[config.mk]
export PLATFORM = asap7
export DESIGN_NAME = scan_txn_initiator
export DESIGN_NICKNAME = d
export VERILOG_FILES = /design/src/rtl/scan_txn_pkg.sv /design/src/rtl/scan_frame_sr.sv /design/src/rtl/scan_txn_initiator.sv
export SDC_FILE = /design/constraint.sdc
export NUM_CORES = 1
export LEC_CHECK = 0
export BUFFER_PORTS_ARGS = -buffer_cell BUFx2_ASAP7_75t_R
export CORE_ASPECT_RATIO = 0.8
export CORE_MARGIN = 2
export CORE_UTILIZATION = 50
export CORNER = WC
export DETAILED_ROUTE_END_ITERATION = 6
export MAX_ROUTING_LAYER = M5
export PLACE_DENSITY_LB_ADDON = 0.05
export SLEW_MARGIN = 25
export SYNTH_ARGS = -nofsm -noshare
export SYNTH_HDL_FRONTEND = slang
export SYNTH_SLANG_ARGS = --single-unit
[constraint.sdc]
# times in ps, capacitances in fF
create_clock -name clk -period 1210 [get_ports clk]
set_input_delay 121 -clock clk [delete_from_list [all_inputs] [get_ports clk]]
set_output_delay 121 -clock clk [all_outputs]
set_load 0.5 [all_outputs]
[src/rtl/scan_txn_pkg.sv]
// Shared definitions for the scan-driven static bus initiator: frame layout,
// op encodings, response bit positions and FSM state type.
package scan_txn_pkg;

   localparam int unsigned FRAME_W  = 54;
   localparam int unsigned ADDR_F_W = 20;
   localparam int unsigned DATA_F_W = 32;

   // Command frame field offsets
   localparam int unsigned OP_LSB   = 0;
   localparam int unsigned ADDR_LSB = 2;
   localparam int unsigned DATA_LSB = 22;

   // Response frame bit positions (addr/data reuse the command offsets)
   localparam int unsigned RSP_DONE = 0;
   localparam int unsigned RSP_TO   = 1;

   localparam logic [1:0] OP_NOP = 2'b00;
   localparam logic [1:0] OP_WR  = 2'b01;
   localparam logic [1:0] OP_RD  = 2'b10;

   typedef enum logic [1:0] {
      IDLE,
      SETUP,
      WAIT
   } state_e;

   // Assemble the response frame loaded back into the shift register
   function automatic logic [FRAME_W-1:0] build_rsp(input logic                timeout,
                                                    input logic [ADDR_F_W-1:0] addr,
                                                    input logic [DATA_F_W-1:0] data);
      logic [FRAME_W-1:0] f;
      f                        = '0;
      f[RSP_DONE]              = 1'b1;
      f[RSP_TO]                = timeout;
      f[ADDR_LSB +: ADDR_F_W]  = addr;
      f[DATA_LSB +: DATA_F_W]  = data;
      return f;
   endfunction

endpackage

[src/rtl/scan_frame_sr.sv]
// Frame shift register: serial in at the MSB end, serial out of bit 0,
// parallel load for the response frame. Load takes priority over shift.
module scan_frame_sr
   import scan_txn_pkg::*;
(
   input  logic               clk,
   input  logic               rst_n,
   input  logic               shift_en,
   input  logic               load_en,
   input  logic [FRAME_W-1:0] load_data,
   input  logic               scan_in,
   output logic               scan_out,
   output logic [FRAME_W-1:0] q
);

   logic [FRAME_W-1:0] r_fr;

   // Parallel load wins over shifting; otherwise hold
   always_ff @(posedge clk or negedge rst_n) begin
      if (!rst_n) begin
         r_fr <= '0;
      end else if (load_en) begin
         r_fr <= load_data;
      end else if (shift_en) begin
         r_fr <= {scan_in, r_fr[FRAME_W-1:1]};
      end
   end

   assign scan_out = r_fr[0];
   assign q        = r_fr;

endmodule

[src/rtl/scan_txn_initiator.sv]
// Initiator end of the group-mux static bus. A serially loaded command frame is
// launched by scan_update; the transaction is announced by toggling scan_id and
// completes on a rising edge of static_ready or on timeout. The response frame
// is then parallel-loaded into the same shift register for shift-out.
// The frame layout assumes the default ADDR_W/DATA_W; TIMEOUT must be >= 1.
module scan_txn_initiator
   import scan_txn_pkg::*;
#(
   parameter int unsigned ADDR_W  = 20,
   parameter int unsigned DATA_W  = 32,
   parameter int unsigned TIMEOUT = 1023
) (
   input  logic              clk,
   input  logic              rst_n,
   input  logic              scan_en,
   input  logic              scan_in,
   input  logic              scan_update,
   output logic              scan_out,
   output logic              busy,
   output logic              err,
   output logic              static_wen,
   output logic              static_ren,
   output logic [ADDR_W-1:0] static_addr,
   output logic [DATA_W-1:0] static_wdata,
   input  logic [DATA_W-1:0] static_rdata,
   input  logic              static_ready,
   output logic              scan_id
);

   localparam int unsigned      CNT_W    = $clog2(TIMEOUT + 1);
   // Counter value seen in the last permitted WAIT cycle
   localparam logic [CNT_W-1:0] CNT_LAST = CNT_W'(TIMEOUT - 1);

   state_e              r_state;
   logic                r_ready_q;
   logic [CNT_W-1:0]    r_cnt;
   logic                r_busy;
   logic                r_err;
   logic                r_wen;
   logic                r_ren;
   logic [ADDR_W-1:0]   r_addr;
   logic [DATA_W-1:0]   r_wdata;
   logic                r_scan_id;

   logic [FRAME_W-1:0]  w_frame;
   logic [FRAME_W-1:0]  w_load_data;
   logic [DATA_W-1:0]   w_rsp_data;
   logic [1:0]          w_op;
   logic                w_op_valid;
   logic                w_rise;
   logic                w_launch;
   logic                w_done_ok;
   logic                w_done_to;
   logic                w_shift;
   logic                w_load;

   scan_frame_sr u_frame (
      .clk       (clk),
      .rst_n     (rst_n),
      .shift_en  (w_shift),
      .load_en   (w_load),
      .load_data (w_load_data),
      .scan_in   (scan_in),
      .scan_out  (scan_out),
      .q         (w_frame)
   );

   // Decode the held frame, detect the ready edge and form control strobes
   always_comb begin
      w_op = w_frame[OP_LSB +: 2];
      unique case (w_op)
         OP_NOP:       w_op_valid = 1'b0;
         OP_WR, OP_RD: w_op_valid = 1'b1;
         default:      w_op_valid = 1'b0;
      endcase
      // Only a fresh edge completes, so a level left high from before is ignored
      w_rise    = static_ready & ~r_ready_q;
      // scan_en wins over scan_update in the same cycle
      w_launch  = (r_state == IDLE) && scan_update && !scan_en && w_op_valid;
      w_shift   = (r_state == IDLE) && scan_en;
      w_done_ok = (r_state == WAIT) && w_rise;
      w_done_to = (r_state == WAIT) && !w_rise && (r_cnt == CNT_LAST);
      w_load    = w_done_ok | w_done_to;
      // Reads return the data sampled on the ready-edge cycle; writes echo wdata
      w_rsp_data  = r_wen ? r_wdata : static_rdata;
      w_load_data = build_rsp(w_done_to, r_addr, w_rsp_data);
   end

   // Transaction FSM with all bus-facing outputs registered
   always_ff @(posedge clk or negedge rst_n) begin
      if (!rst_n) begin
         r_state   <= IDLE;
         r_ready_q <= 1'b0;
         r_cnt     <= '0;
         r_busy    <= 1'b0;
         r_err     <= 1'b0;
         r_wen     <= 1'b0;
         r_ren     <= 1'b0;
         r_addr    <= '0;
         r_wdata   <= '0;
         r_scan_id <= 1'b0;
      end else begin
         r_ready_q <= static_ready;
         unique case (r_state)
            IDLE: begin
               if (w_launch) begin
                  r_addr  <= w_frame[ADDR_LSB +: ADDR_W];
                  r_wdata <= w_frame[DATA_LSB +: DATA_W];
                  r_wen   <= (w_op == OP_WR);
                  r_ren   <= (w_op == OP_RD);
                  r_busy  <= 1'b1;
                  r_err   <= 1'b0;
                  r_state <= SETUP;
               end
            end
            SETUP: begin
               r_scan_id <= ~r_scan_id;
               r_cnt     <= '0;
               r_state   <= WAIT;
            end
            WAIT: begin
               if (w_done_ok) begin
                  r_wen   <= 1'b0;
                  r_ren   <= 1'b0;
                  r_busy  <= 1'b0;
                  r_state <= IDLE;
               end else if (w_done_to) begin
                  r_wen   <= 1'b0;
                  r_ren   <= 1'b0;
                  r_busy  <= 1'b0;
                  r_err   <= 1'b1;
                  r_state <= IDLE;
               end else begin
                  r_cnt <= r_cnt + CNT_W'(1);
               end
            end
            default: r_state <= IDLE;
         endcase
      end
   end

   assign busy         = r_busy;
   assign err          = r_err;
   assign static_wen   = r_wen;
   assign static_ren   = r_ren;
   assign static_addr  = r_addr;
   assign static_wdata = r_wdata;
   assign scan_id      = r_scan_id;

endmodule
[asap7_excerpts/config.mk]
# From asap7/config.mk (excerpt)
# A value set with ?= is a default, which the design's own settings replace.
export DONT_USE_CELLS          = *x1p*_ASAP7* *xp*_ASAP7*
export DONT_USE_CELLS          += SDF* ICG*
export MIN_ROUTING_LAYER       ?= M2
export MIN_CLK_ROUTING_LAYER   ?= M4
export MAX_ROUTING_LAYER       ?= M7
[asap7_excerpts/tech.lef]
# From asap7/lef/asap7_tech_1x_201209.lef (excerpt)
LAYER M2
  TYPE ROUTING ;
  DIRECTION HORIZONTAL ;
  WIDTH 0.018 ;
  PITCH 0.045 0.036 ;
END M2
LAYER M3
  TYPE ROUTING ;
  DIRECTION VERTICAL ;
  PITCH 0.036 ;
  WIDTH 0.018 ;
END M3
LAYER M4
  TYPE ROUTING ;
  DIRECTION HORIZONTAL ;
  PITCH 0.048 ;
  WIDTH 0.024 ;
END M4
LAYER M5
  TYPE ROUTING ;
  DIRECTION VERTICAL ;
  PITCH 0.048 ;
  WIDTH 0.024 ;
END M5
LAYER M6
  TYPE ROUTING ;
  DIRECTION HORIZONTAL ;
  PITCH 0.064 ;
  WIDTH 0.032 ;
END M6
LAYER M7
  TYPE ROUTING ;
  DIRECTION VERTICAL ;
  PITCH 0.064 ;
  WIDTH 0.032 ;
  TYPE ROUTING ;
  DIRECTION VERTICAL ;
END M7
# From asap7/lef/asap7sc7p5t_28_R_1x_220121a.lef (excerpt)
SITE asap7sc7p5t
  CLASS CORE ;
  SIZE 0.054 BY 0.270 ;
END asap7sc7p5t
[asap7_excerpts/setRC.tcl]
# From asap7/setRC.tcl (excerpt)
# Resistance in kohm and capacitance in fF, per um of wire. Final timing uses extracted values instead.
set_layer_rc -layer M2 -resistance 4.62311E-02 -capacitance 1.84542E-01
set_layer_rc -layer M3 -resistance 3.63251E-02 -capacitance 1.53955E-01
set_layer_rc -layer M4 -resistance 2.03083E-02 -capacitance 1.89434E-01
set_layer_rc -layer M5 -resistance 1.93005E-02 -capacitance 1.71593E-01
set_layer_rc -layer M6 -resistance 1.18619E-02 -capacitance 1.76146E-01
set_layer_rc -layer M7 -resistance 1.25311E-02 -capacitance 1.47030E-01
set_wire_rc -signal -resistance 3.23151E-02 -capacitance 1.73323E-01
set_wire_rc -clock -resistance 5.13971E-02 -capacitance 1.44549E-01
[asap7_excerpts/cells.lib]
/* An excerpt, not the whole library; the values are those that the flow read. It holds, for a
   selection of cell families, the type with the most instances after synthesis of run 1. It also
   covers part of the worst setup path after synthesis of run 1. Delay tables are given for some
   arcs of that path, cut to the rows and columns near its slews and loads. Of an arc's conditions,
   only those that set its delay on the path are kept. Further tables are examples, with their first
   few index points only. All files have the units and conditions of the first. Other cells,
   attributes and tables are omitted. */
/* asap7/lib/NLDM/asap7sc7p5t_AO_RVT_SS_nldm_211120.lib.gz */
library (asap7sc7p5t_AO_RVT_SS_nldm_211120) {
  delay_model : table_lookup;
  capacitive_load_unit (1,ff);
  leakage_power_unit : "1pW";
  time_unit : "1ps";
  voltage_unit : "1V";
  input_threshold_pct_fall : 50;
  input_threshold_pct_rise : 50;
  nom_temperature : 100;
  nom_voltage : 0.63;
  output_threshold_pct_fall : 50;
  output_threshold_pct_rise : 50;
  slew_lower_threshold_pct_fall : 10;
  slew_lower_threshold_pct_rise : 10;
  slew_upper_threshold_pct_fall : 90;
  slew_upper_threshold_pct_rise : 90;
  operating_conditions (PVT_0P63V_100C) {
    process : 1;
    temperature : 100;
    voltage : 0.63;
  }
  lu_table_template (delay_template_7x7_x1) {
    variable_1 : input_net_transition;
    variable_2 : total_output_net_capacitance;
  }
  cell (AO221x1_ASAP7_75t_R) {
    area : 0.1458;
    pin (Y) {
      direction : output;
      function : "(A1 * A2) + (B1 * B2) + (C)";
      timing () {
        related_pin : "B2";
        timing_sense : positive_unate;
        timing_type : combinational;
        when : "(A1 * !A2 * B1 * !C)";
        cell_rise (delay_template_7x7_x1) {
          index_1 ("20, 40, 80");
          index_2 ("0.72, 1.44");
          values ( \
            "37.059, 42.929", \
            "41.9991, 47.876", \
            "50.1385, 56.2035" \
          );
        }
      }
    }
    pin (A1) {
      direction : input;
      capacitance : 0.437155;
    }
    pin (A2) {
      direction : input;
      capacitance : 0.404668;
    }
    pin (B1) {
      direction : input;
      capacitance : 0.483656;
    }
    pin (B2) {
      direction : input;
      capacitance : 0.451061;
    }
    pin (C) {
      direction : input;
      capacitance : 0.447895;
    }
  }
}
/* asap7/lib/NLDM/asap7sc7p5t_INVBUF_RVT_SS_nldm_220122.lib.gz */
library (asap7sc7p5t_INVBUF_RVT_SS_nldm_211120) {
  lu_table_template (delay_template_7x7_x1) {
    variable_1 : input_net_transition;
    variable_2 : total_output_net_capacitance;
  }
  cell (BUFx2_ASAP7_75t_R) {
    area : 0.0729;
    pin (Y) {
      direction : output;
      function : "A";
      timing () {
        related_pin : "A";
        timing_sense : positive_unate;
        timing_type : combinational;
        cell_rise (delay_template_7x7_x1) {
          index_1 ("20, 40, 80");
          index_2 ("1.44, 2.88, 5.76");
          values ( \
            "29.897, 35.1704, 44.8399", \
            "36.702, 41.9959, 51.6744", \
            "46.8935, 52.3365, 62.1418" \
          );
        }
      }
    }
    pin (A) {
      direction : input;
      capacitance : 0.5065;
    }
  }
  cell (INVx1_ASAP7_75t_R) {
    area : 0.04374;
    leakage_power () {
      value : 707.158;
    }
    pin (Y) {
      direction : output;
      function : "!A";
    }
    pin (A) {
      direction : input;
      capacitance : 0.578766;
    }
  }
}
/* asap7/lib/NLDM/asap7sc7p5t_SEQ_RVT_SS_nldm_220123.lib */
library (asap7sc7p5t_SEQ_RVT_SS_nldm_220123) {
  lu_table_template (delay_template_7x7) {
    variable_1 : input_net_transition;
    variable_2 : total_output_net_capacitance;
  }
  power_lut_template (passive_power_template_7x1) {
    variable_1 : input_transition_time;
  }
  cell (DFFASRHQNx1_ASAP7_75t_R) {
    area : 0.37908;
    leakage_power () {
      value : 4004.39;
    }
    pin (QN) {
      direction : output;
      function : "IQN";
      timing () {
        related_pin : "CLK";
        timing_sense : non_unate;
        timing_type : rising_edge;
        cell_fall (delay_template_7x7) {
          index_1 ("5, 10");
          index_2 ("2.88, 5.76, 11.52");
          values ( \
            "103.894, 124.444, 157.11", \
            "105.75, 126.286, 158.988" \
          );
        }
      }
    }
    pin (CLK) {
      direction : input;
      capacitance : 0.433982;
      internal_power () {
        when : "(!D * !RESETN * !SETN * !QN)";
        rise_power (passive_power_template_7x1) {
          index_1 ("5, 10");
          values ( \
            "0.212268, 0.210696" \
          );
        }
      }
    }
    pin (D) {
      direction : input;
      capacitance : 0.527811;
    }
    pin (RESETN) {
      direction : input;
      capacitance : 0.704025;
    }
    pin (SETN) {
      direction : input;
      capacitance : 1.02641;
    }
    ff (IQN,IQNN) {
      clear : "!SETN";
      clocked_on : "CLK";
      next_state : "!D";
      preset : "!RESETN";
    }
  }
}
/* asap7/lib/NLDM/asap7sc7p5t_SIMPLE_RVT_SS_nldm_211120.lib.gz */
library (asap7sc7p5t_SIMPLE_RVT_SS_nldm_211120) {
  lu_table_template (delay_template_7x7_x1) {
    variable_1 : input_net_transition;
    variable_2 : total_output_net_capacitance;
  }
  cell (AND2x4_ASAP7_75t_R) {
    area : 0.1458;
    pin (Y) {
      direction : output;
      function : "(A * B)";
      timing () {
        related_pin : "B";
        timing_sense : positive_unate;
        timing_type : combinational;
        cell_rise (delay_template_7x7_x1) {
          index_1 ("20, 40, 80");
          index_2 ("2.88, 5.76");
          values ( \
            "31.7077, 37.3114", \
            "37.8685, 43.4613", \
            "46.6679, 52.425" \
          );
        }
      }
    }
    pin (A) {
      direction : input;
      capacitance : 0.952813;
    }
    pin (B) {
      direction : input;
      capacitance : 0.914873;
    }
  }
  cell (NAND2x1_ASAP7_75t_R) {
    area : 0.08748;
    leakage_power () {
      value : 1019.9;
    }
    pin (Y) {
      direction : output;
      function : "(!A) + (!B)";
    }
    pin (A) {
      direction : input;
      capacitance : 0.924899;
    }
    pin (B) {
      direction : input;
      capacitance : 0.924444;
    }
  }
  cell (NAND2x2_ASAP7_75t_R) {
    area : 0.1458;
    pin (Y) {
      direction : output;
      function : "(!A) + (!B)";
      timing () {
        related_pin : "A";
        timing_sense : negative_unate;
        timing_type : combinational;
        cell_rise (delay_template_7x7_x1) {
          index_1 ("40, 80");
          index_2 ("2.88, 5.76, 11.52");
          values ( \
            "32.4294, 42.0363, 60.6491", \
            "43.7543, 56.1302, 75.4847" \
          );
        }
      }
    }
    pin (A) {
      direction : input;
      capacitance : 1.79122;
    }
    pin (B) {
      direction : input;
      capacitance : 1.91095;
    }
  }
  cell (OR5x1_ASAP7_75t_R) {
    area : 0.11664;
    pin (Y) {
      direction : output;
      function : "(A) + (B) + (C) + (D) + (E)";
      timing () {
        related_pin : "C";
        timing_sense : positive_unate;
        timing_type : combinational;
        cell_fall (delay_template_7x7_x1) {
          index_1 ("20, 40");
          index_2 ("2.88, 5.76, 11.52");
          values ( \
            "88.3659, 106.487, 137.389", \
            "91.7795, 109.844, 140.758" \
          );
        }
      }
    }
    pin (A) {
      direction : input;
      capacitance : 0.483058;
    }
    pin (B) {
      direction : input;
      capacitance : 0.434739;
    }
    pin (C) {
      direction : input;
      capacitance : 0.433194;
    }
    pin (D) {
      direction : input;
      capacitance : 0.434474;
    }
    pin (E) {
      direction : input;
      capacitance : 0.47167;
    }
  }
}
# Use of the excerpt's cells after synthesis of run 1

Instances and area:

| cell             | count | total area (um2) |
|---|---|---|
| DFFASRHQNx1      | 124   | 47.006 |
| INVx1            | 103   | 4.505 |
| NAND2x1          | 91    | 7.961 |
| BUFx2            | 34    | 2.479 |
| AO221x1          | 11    | 1.604 |
| AND2x4           | 2     | 0.292 |
| NAND2x2          | 1     | 0.146 |
| OR5x1            | 1     | 0.117 |
| other types (20) | 274   | 27.279 |
| all cells        | 641   | 91.387 |

# Slew, load and delay along the worst setup path after synthesis of run 1

No wires, ideal clock.

Kind: register to register
Clock arrival at the launching flip-flop: 0.0 ps

Arcs:

| cell        | pins      | edge in and out | input transition (ps) | load (fF) | cell delay (ps) |
|---|---|---|---|---|---|
| DFFASRHQNx1 | CLK to QN | rise to fall    | 0.0                   | 3.72      | 108.0 |
| OR4x1       | A to Y    | fall to fall    | 68.0                  | 1.42      | 70.4 |
| OR5x1       | C to Y    | fall to fall    | 30.7                  | 4.30      | 99.1 |
| NAND2x2     | A to Y    | fall to rise    | 62.8                  | 5.91      | 50.6 |
| AND2x4      | B to Y    | rise to rise    | 61.7                  | 4.26      | 45.4 |
| BUFx2       | A to Y    | rise to rise    | 24.2                  | 4.83      | 43.2 |
| AO221x1     | B2 to Y   | rise to rise    | 39.9                  | 0.53      | 40.4 |

Arrival: 457.1 ps
Required time: 1174.3 ps
Slack: 717.1 ps

==> results of run 1 <==
[sequential cells by signal, indices dropped and copies added, names as in the netlist]
signal	cells
static_wdata	32
r_state	2
static_ren	1
static_addr	20
r_ready_q	1
err	1
r_cnt	10
scan_id	1
u_frame.q	54
static_wen	1
busy	1
[through the flow]
| stage | area, µm² | hold WS, ps | cells |
|---|---|---|---|
| 2_1_floorplan | 96.77 | 86.97 | 764 |
| 3_3_place_gp | 103.5 | 93.00 | 912 |
| 3_5_place_dp | 105.1 | 94.07 | 919 |
| 4_1_cts | 111.0 | 2.141 | 952 |
| 5_1_grt | 111.7 | 16.98 | 957 |
| 6_report | 111.7 | 23.37 | 957 |
[layout by cell type (no fill, tap or decap), drive strengths merged, types with 3 or more instances in the layout]
master,count
BUF,144
DFFASRHQN,124
TIEHI,124
INV,104
NAND2,92
AO21,75
OA21,63
AND2,44
OA211,35
OR2,13
AO221,11
OAI22,8
OAI21,6
OR3,5
AOI21,4
OR4,3
AND3,3
AO32,3
NOR2,3
[cell type report]
cell class	count	area [µm²]
clock buffers	31	5.715
clock inverters	1	0.07290
fillers	952	66.60
inverters	103	4.564
multi-input cells	373	36.55
flip-flops and latches	124	47.01
well taps	88	2.566
tie cells	124	5.424
repair buffers	113	9.842
[power by group through the flow]
stage / clock, mW / sequential [mW] / combinational, mW
4_1_cts: 0.113 / 0.187 / 0.201
5_1_grt: 0.117 / 0.190 / 0.214
2_1_floorplan: 0 / 0.184 / 0.158
6_report: 0.112 / 0.187 / 0.202
3_3_place_gp: 0 / 0.188 / 0.195
3_5_place_dp: 0 / 0.188 / 0.200
[worst reg2reg max path, stage by stage (launching register included)]
cell and delay, ps:
DFFASRHQNx1 115, XOR2x2 67, NAND2x1 25, INVx4 82
BUFx4 160, OA21x2 96
[worst paths after layout]
kind | to | from | depth (start not counted)
hold reg to reg | r_cnt[8] | r_cnt[8] | 1
min in group clk | r_ready_q | static_ready | 2
max in group asynchronous | static_wdata[30] | rst_n | 4
setup reg to reg | static_wdata[0] | u_frame.q[1] | 5
setup / recovery | static_wdata[0] | u_frame.q[1] | 5
hold / removal | u_frame.q[42] | rst_n | 2
[metal layers]
metal / global-route usage (%) / routed length, µm / vias to the layer above
M5: 2.346 / 71 / 0
M1: - / - / 2392
M7: - / 0 / -
M6: - / 0 / 0
M2: 18.26 / 768 / 3564
M3: 14.14 / 901 / 367
M4: 2.555 / 172 / 72
[kinds of logic after synthesis]
family / count (synthesis)
AO/OA/AOI/OAI: 205
XOR/XNOR: 2
buffers and inverters: 143
flip-flops: 124
other: 1
AND/OR/NAND/NOR: 166
==> flow_metrics.py, run 1 <==
metrics = {
    "floorplan": {
        "die_w_um": 19.12,
        "die_h_um": 16.09,
        "rows": 44,
        "core-area_um2": 178.3,
        "floorplan.initialDensity_pct": 51.24,
        "dieArea_um2": 307.6,
        "ios": 96,
    },
    "final_layout": {
        "postLayoutCoreUtil_pct": 62.66,
        "layout.nets": 894,
        "syn2layout_area_growth_pct": 22.27,
        "final_layout_size_suffix_gt1_share_pct": 35.21,
        "diodes": 0,
    },
    "worst_setup_path": {
        "setup.worst_path.class": "flip-flop to flip-flop",
        "cp_top_family": "buffers and inverters",
        "critPathBufInv": 2,
        "start_kind": "flip-flop",
        "endpoint_kind": "flip-flop",
        "worstPathMaxFanout": 58,
        "regToRegSetupSlack_ps": 629,
        "cp_slowest_cell": "BUFx4",
        "crit_chain": "XOR2x2, NAND2x1, INVx4, BUFx4, OA21x2",
        "worstPathRequired_ps": 1298,
        "crit_arrival_ps": 669,
        "max_stage_delay_ps": 149,
    },
    "logic_synthesis": {
        "synth_top_area_share_pct": 51.44,
        "synth_comb_area_leader": "compound AO/OA/AOI/OAI gates",
        "synthAdderAreaFrac_pct": 0,
        "synth_xor_area_share_pct": 0.3510,
        "ys_seq_elements": 124,
        "yosys_warnings": 1,
        "avgSynthCellArea_um2": 0.1426,
        "synthFlopType": "DFFASRHQNx1",
        "syn-cell-area_um2": 91.39,
        "synth_compound_area_share_pct": 23.37,
        "synth-simple-area-share_pct": 16.26,
        "synth_common_cells": "DFFASRHQNx1 (124), INVx1 (103), NAND2x1 (91)",
        "yosysSeqAreaShare_pct": 51.44,
        "async_reset_ff_share_pct": 100.0,
        "synthCells": 641,
        "yosysMostFrequentCell": "DFFASRHQNx1",
        "ys_top_cells_by_area": "DFFASRHQNx1 (51%), NAND2x1 (8.7%), AO21x1 (7.2%)",
        "synth_largest_area_cell": "DFFASRHQNx1",
        "synth.distinct_cells": 28,
    },
    "clocking": {
        "cts_root_buf": "BUFx4",
        "htreeDepth": 4,
        "cts_buffer_depth": 2,
        "cts_setup_buffers": 0,
        "cts_resized": 0,
        "cts_tree": "done",
        "cts_buffers": 17,
        "clock_latency_ps": 122,
        "cts.reportedPaths.clkPinSlew_ps": 21,
        "hold_buffers": 1,
        "cts_sinks": 124,
    },
    "timing": {
        "hold_violations": 0,
        "setup_viol": 0,
        "tns_ps": 0,
        "max_freq_mhz": 1720,
        "slew_violations": 0,
        "fin_crit_sh_pct": 48.05,
        "skew_ps": 7.993,
        "fin_ws_ps": 628.6,
        "grt_setup_unrepaired": "no",
        "worstMarginPinSlew_ps": 218.1,
        "period_minus_slack_ps": 581.4,
        "slew_headroom_pct": 31.85,
    },
    "global_route": {
        "grt_pass1_vias": 6007,
        "grt_max_degree": 59,
        "grt.overflow.total": 0,
        "grt_pass1_wl_mm": 3.058,
        "grt_usage_pct": 9.889,
    },
    "placed_design": {
        "routabilityCongestion": 0.5888,
        "pre_cts_ws_ps": 615.0,
        "dp_hpwl_mm": 1.297,
        "portBuffers": 95,
    },
    "drt": {
        "dr_total_vias": 6395,
        "ant_nets": 0,
        "wl_mm": 1.914,
        "via_per_inst": 6.682,
        "drt_iter0_markers": 164,
        "routedWlPerCell_um": 2.000,
        "drc_errors": 0,
        "dr.pass1.iters": 4,
    },
    "status": {
        "outcome": "finished clean",
    },
    "flow_run": {
        "maxCapViolCount": 0,
    },
    "pwr": {
        "switchingPower_mw": 0.1581,
        "internal_power_mw": 0.3420,
        "p_per_area_nw_per_um2": 4485,
        "peakVddDrop_mv": 1.598,
        "p_sw_share_pct": 31.55,
        "power_frac_seq_pct": 37.3,
        "p_leak_nw": 1057,
        "comb_power_share_pct": 40.3,
        "pwr-share-clk_pct": 22.4,
        "design_power_total_mw": 0.5012,
    },
    "worst_hold_path": {
        "hold_class": "input pin to asynchronous set/reset pin",
    },
}
Note: power is estimated with default switching activity, not from simulation.
==> run 2, diff against run 1 <==
clock period = 540 ps   (was 1210 ps; I/O delays follow)
==> run 2 against run 1 <==
Power up 120%. Fmax is 12% higher. Sequential share of layout area rose by 0.50 points. First-iteration DRC count fell by 12%. Critical endpoint is now u_frame.q[32]. Sequential power rose by 120%. Setup slack worse by 610 ps. Highest routed layer unchanged. Largest power group unchanged. Die area did not move. Combinational power increased by 120%. Cell count is 0.42% higher. Critical path depth increased by 1. Via count increased by 0.69%.
==> flow_metrics.py, run 2 (synthesis results as in run 1) <==
metrics = {
    "drt": {
        "m4_length_um": 164,
        "wl_m3_um": 902,
        "routedWlPerCell_um": 1.970,
        "top_layer_used": "M5",
        "wl_m2_um": 742,
        "wl_mm": 1.893,
        "ant_nets": 0,
        "dr.pass1.iters": 4,
        "drt_iter0_markers": 144,
        "via_per_inst": 6.700,
        "dr_total_vias": 6439,
        "drc_errors": 0,
    },
    "timing": {
        "max_freq_mhz": 1920,
        "skew_ps": 7.744,
        "tns_ps": 0,
        "grt_setup_unrepaired": "no",
        "worstMarginPinSlew_ps": 215.5,
        "fin_crit_sh_pct": 96.47,
        "fin_ws_ps": 19.06,
        "slew_headroom_pct": 32.65,
        "hold_violations": 0,
        "setup_viol": 0,
        "period_minus_slack_ps": 520.9,
        "slew_violations": 0,
    },
    "floorplan": {
        "ios": 96,
        "floorplan.initialDensity_pct": 51.24,
        "core-area_um2": 178.3,
        "die_w_um": 19.12,
        "rows": 44,
        "die_h_um": 16.09,
        "dieArea_um2": 307.6,
    },
    "worst_setup_path": {
        "max_stage_delay_ps": 104,
        "worstPathMaxFanout": 46,
        "cp_top_family": "simple AND/OR/NAND/NOR gates",
        "setup.worst_path.class": "flip-flop to flip-flop",
        "worstPathRequired_ps": 650,
        "start_kind": "flip-flop",
        "crit_chain": "OR4x1, OR5x1, AO21x2, BUFx6f, AND2x4, AO221x1",
        "endpoint_kind": "flip-flop",
        "cp_slowest_cell": "DFFASRHQNx1",
        "crit_arrival_ps": 631,
        "critPathBufInv": 1,
    },
    "placed_design": {
        "dp_hpwl_mm": 1.287,
        "pre_cts_ws_ps": 32.54,
        "routabilityCongestion": 0.6012,
        "portBuffers": 95,
        "dp_cells": 921,
    },
    "clocking": {
        "clock_latency_ps": 123,
        "cts_buffer_depth": 2,
        "cts.reportedPaths.clkPinSlew_ps": 21,
        "cts_sinks": 124,
        "cts_tree": "done",
        "htreeDepth": 4,
        "cts_buffers": 17,
        "cts_root_buf": "BUFx4",
        "cts_resized": 0,
    },
    "final_layout": {
        "layout.nets": 898,
        "postLayoutCoreUtil_pct": 61.92,
        "instances_no_fill": 961,
        "diodes": 0,
        "final_cell_mix": "DFFASRHQNx1 (124), TIEHIx1 (124), BUFx2 (111)",
        "final_layout_size_suffix_gt1_share_pct": 35.51,
        "syn2layout_area_growth_pct": 20.84,
        "largest_reg_flops": 54,
        "num-fill-cells": 974,
    },
    "global_route": {
        "grt_pass1_wl_mm": 3.022,
        "grt_pass1_vias": 5986,
        "grt.overflow.total": 0,
        "grt_max_degree": 54,
        "grt_usage_pct": 9.805,
    },
    "pwr": {
        "p_per_area_nw_per_um2": 9924,
        "design_power_total_mw": 1.096,
        "p_leak_nw": 1022,
        "peakVddDrop_mv": 3.018,
    },
    "flow_run": {
        "maxCapViolCount": 0,
    },
    "status": {
        "outcome": "finished clean",
    },
    "worst_hold_path": {
        "hold_class": "input pin to flip-flop",
    },
}
[run 2: per-layer routing]
metal	vias to the layer above	track usage [%]
M7	-	-
M6	0	-
M5	0	2.670
M4	82	2.846
M3	373	14.34
M2	3584	17.12
M1	2400	-
[run 2: stage by stage]
stage | area [µm²] | hold WS (ps)
2_1_floorplan | 96.77 | 25.75
4_1_cts | 110.4 | 4.039
6_report | 110.4 | 10.85
3_5_place_dp | 104.5 | 66.46
3_3_place_gp | 104.5 | 65.97
5_1_grt | 110.4 | 5.422
[run 2: final timing paths]
kind	startpoint	endpoint	slack (ps)	cells past startpoint
hold reg to reg	r_cnt[8]	r_cnt[8]	93	1
hold / removal	static_rdata[24]	u_frame.q[46]	11	5
setup / recovery	r_cnt[6]	u_frame.q[32]	19	6
max in group asynchronous	rst_n	static_wdata[17]	361	5
min in group asynchronous	rst_n	static_wdata[24]	23	4
setup reg to reg	r_cnt[6]	u_frame.q[32]	19	6
[run 2: worst min-delay path: cells and delay by family]
kind	cells	cell delay, ps
buffers and inverters	1	23
AOI/OAI and AO/OA	3	65
and+or+nand+nor	1	13
[run 2: cell type report]
type                       instances  area (µm²)  share of cell area, %
tie                              124       5.424                  4.912
clock buffer                      29       5.147                  4.661
tap                               88       2.566                  2.324
inverter                         103       4.564                  4.133
multi-input combinational        373       36.55                  33.10
clock inverter                     3      0.2333                 0.2112
timing repair buffer             117       8.938                  8.093
sequential                       124       47.01                  42.57
[run 2: timing repair]
| item | CTS | global route |
|---|---|---|
| setup buffers | 0 | 0 |
| hold endpoints to repair | 73 | 1 |
| hold buffers | 7 | 1 |
[run 2: where the power goes]
group | internal (mW) | switching, mW | leakage (nW) | total, mW
sequential | 0.357 | 0.0583 | 323 | 0.415
combinational | 0.235 | 0.210 | 593 | 0.446
clock | 0.152 | 0.0832 | 106 | 0.235
==> run 3, diff against run 2 <==
SETUP_SLACK_MARGIN = 50.0   (was not set)
clock period = 675 ps   (was 540 ps; I/O delays follow)
==> run 3 against run 2 <==
Register-to-register slack improved by 81 ps. Combinational power decreased by 21%. Die area unchanged. Power decreased by 19%. Clock power decreased by 15%. Fmax decreased by 9.4%. Core utilization increased by 0.34 points. Cell count decreased by 0.42%. Wire length decreased by 0.32%. Via count decreased by 0.43%. Largest power group unchanged.
==> flow_metrics.py, run 3 (synthesis results as in run 1) <==
metrics = {
    "clocking": {
        "htreeDepth": 4,
        "cts_buffers": 17,
        "clock_latency_ps": 123,
        "cts.reportedPaths.clkPinSlew_ps": 21,
        "cts_sinks": 124,
        "cts_buffer_depth": 2,
        "cts_tree": "done",
        "cts_setup_buffers": 0,
        "cts_root_buf": "BUFx4",
        "cts_resized": 0,
    },
    "global_route": {
        "grt_usage_pct": 9.740,
        "grt.overflow.total": 0,
        "grt_busiest_layer": "M2",
        "grt_max_degree": 71,
        "grt_pass1_wl_mm": 3.005,
        "grt_util_m3_pct": 14.30,
        "grt_use_m2_pct": 17.38,
        "use_m4_pct": 2.922,
        "grt_pass1_vias": 5914,
    },
    "timing": {
        "period_minus_slack_ps": 575.2,
        "hold_violations": 0,
        "slew_headroom_pct": 41.32,
        "setup_viol": 0,
        "fin_crit_sh_pct": 85.21,
        "tns_ps": 0,
        "grt_setup_unrepaired": "no",
        "skew_ps": 7.643,
        "max_freq_mhz": 1739,
        "slew_violations": 0,
        "worstMarginPinSlew_ps": 187.8,
    },
    "floorplan": {
        "rows": 44,
        "dieArea_um2": 307.6,
        "ios": 96,
        "core-area_um2": 178.3,
        "die_h_um": 16.09,
        "die_w_um": 19.12,
        "floorplan.initialDensity_pct": 51.24,
    },
    "drt": {
        "routedWlPerCell_um": 1.972,
        "wl_mm": 1.887,
        "drc_errors": 0,
        "dr_total_vias": 6411,
        "drt_iter0_markers": 136,
        "via_per_inst": 6.699,
        "ant_nets": 0,
        "dr.pass1.iters": 4,
    },
    "pwr": {
        "pwr-share-clk_pct": 22.6,
        "p_per_area_nw_per_um2": 7987,
        "comb_power_share_pct": 39.6,
        "peakVddDrop_mv": 2.650,
        "design_power_total_mw": 0.8868,
        "switchingPower_mw": 0.2794,
        "power_frac_seq_pct": 37.8,
        "p_sw_share_pct": 31.51,
        "p_leak_nw": 1037,
        "internal_power_mw": 0.6064,
    },
    "worst_setup_path": {
        "worstPathMaxFanout": 19,
        "worstPathRequired_ps": 786,
        "start_kind": "flip-flop",
        "path_depth": 7,
        "r2r_cells": 7,
        "endpoint_kind": "flip-flop",
        "cp_slowest_cell": "DFFASRHQNx1",
        "critPathBufInv": 2,
        "rr_startpoint": "r_cnt[4]",
        "max_stage_delay_ps": 119,
        "setup.worst_path.class": "flip-flop to flip-flop",
        "crit_chain": "OR4x1, OR5x1, AO21x2, BUFx6f, BUFx6f, OA211x2, AO21x1",
        "worst_r2r_endpoint": "u_frame.q[37]",
        "crit_top_cell": "BUFx6f",
        "cp_top_family": "simple AND/OR/NAND/NOR gates",
        "crit_arrival_ps": 686,
        "critPathCapture": "u_frame.q[37]",
        "regToRegSetupSlack_ps": 100,
        "startpoint": "r_cnt[4]",
    },
    "flow_run": {
        "maxCapViolCount": 0,
    },
    "placed_design": {
        "dp_hpwl_mm": 1.279,
        "routabilityCongestion": 0.5891,
        "portBuffers": 95,
    },
    "final_layout": {
        "diodes": 0,
        "final_layout_size_suffix_gt1_share_pct": 35.21,
        "regArea_um2": 47.01,
        "largest_reg_flops": 54,
        "num-fill-cells": 965,
        "syn2layout_area_growth_pct": 21.49,
        "layout.nets": 895,
        "final_cell_mix": "DFFASRHQNx1 (124), TIEHIx1 (124), BUFx2 (107)",
        "multi_input_area_um2": 36.55,
    },
    "worst_hold_path": {
        "hold_class": "input pin to flip-flop",
    },
    "status": {
        "outcome": "finished clean",
    },
}
run 3: cell types whose count changed in the layout (fill, tap and decap cells not counted), moves of 2 or more:
cell	previous run	this run
BUFx16f	0	2
BUFx3	4	2
BUFx8	5	3
BUFx5	3	1
BUFx2	111	107
BUFx10	19	24
run 3: area by class of cell:
type / count / area share, %
sequential: 124 / 42.34
multi-input combinational: 373 / 32.92
timing repair buffer: 114 / 8.260
clock buffer: 30 / 5.108
tie: 124 / 4.885
inverter: 103 / 4.110
tap: 88 / 2.311
clock inverter: 1 / 0.06566
run 3: worst min-delay path by stage:
stage                  from       endpoint  slack [ps]  depth (start not counted)
2_1_floorplan         rst_n           busy          39                          0
3_3_place_gp   static_ready      r_ready_q          79                          1
3_5_place_dp   static_ready      r_ready_q          80                          1
4_1_cts        static_ready      r_ready_q         0.5                          3
5_1_grt             scan_in  u_frame.q[53]           6                          3
6_report            scan_in  u_frame.q[53]          12                          3
run 3: repair_timing:
| action | in CTS | in global routing |
|---|---|---|
| setup endpoints to repair | 0 | 0 |
| hold endpoints to repair | 70 | 31 |
| hold buffers | 3 | 4 |
run 3: stage by stage:
step	worst slack (ps)	util, %	cells	hold WS (ps)	instance area (µm²)
final	99.80	62.25	957	12.44	111.0
after global routing	86.53	62.25	957	5.623	111.0
after CTS	91.63	61.57	949	0.5324	109.8
after detailed placement	99.29	58.22	915	79.99	103.8
after global placement	107.0	58.22	915	79.47	103.8
after floorplan	182.1	-	764	39.25	96.77
run 3: routing by layer:
metal	vias up	wire length, µm
M1	2393	-
M2	3555	737
M3	392	894
M4	71	186
M5	0	68
M6	0	0
M7	-	0
run 3: worst min-delay path: cells and delay by family:
family / cells / cell delay [ps]
AOI/OAI and AO/OA: 1 / 32
buffers and inverters: 1 / 26
and+or+nand+nor: 1 / 30
run 3: power by group through the flow:
stage               combinational (mW)  clock [mW]  sequential, mW
global route                     0.373       0.209           0.340
detailed placement               0.351           0           0.338
global placement                 0.347           0           0.337
finish                           0.352       0.200           0.335
floorplan                        0.283           0           0.330
CTS                              0.353       0.203           0.335
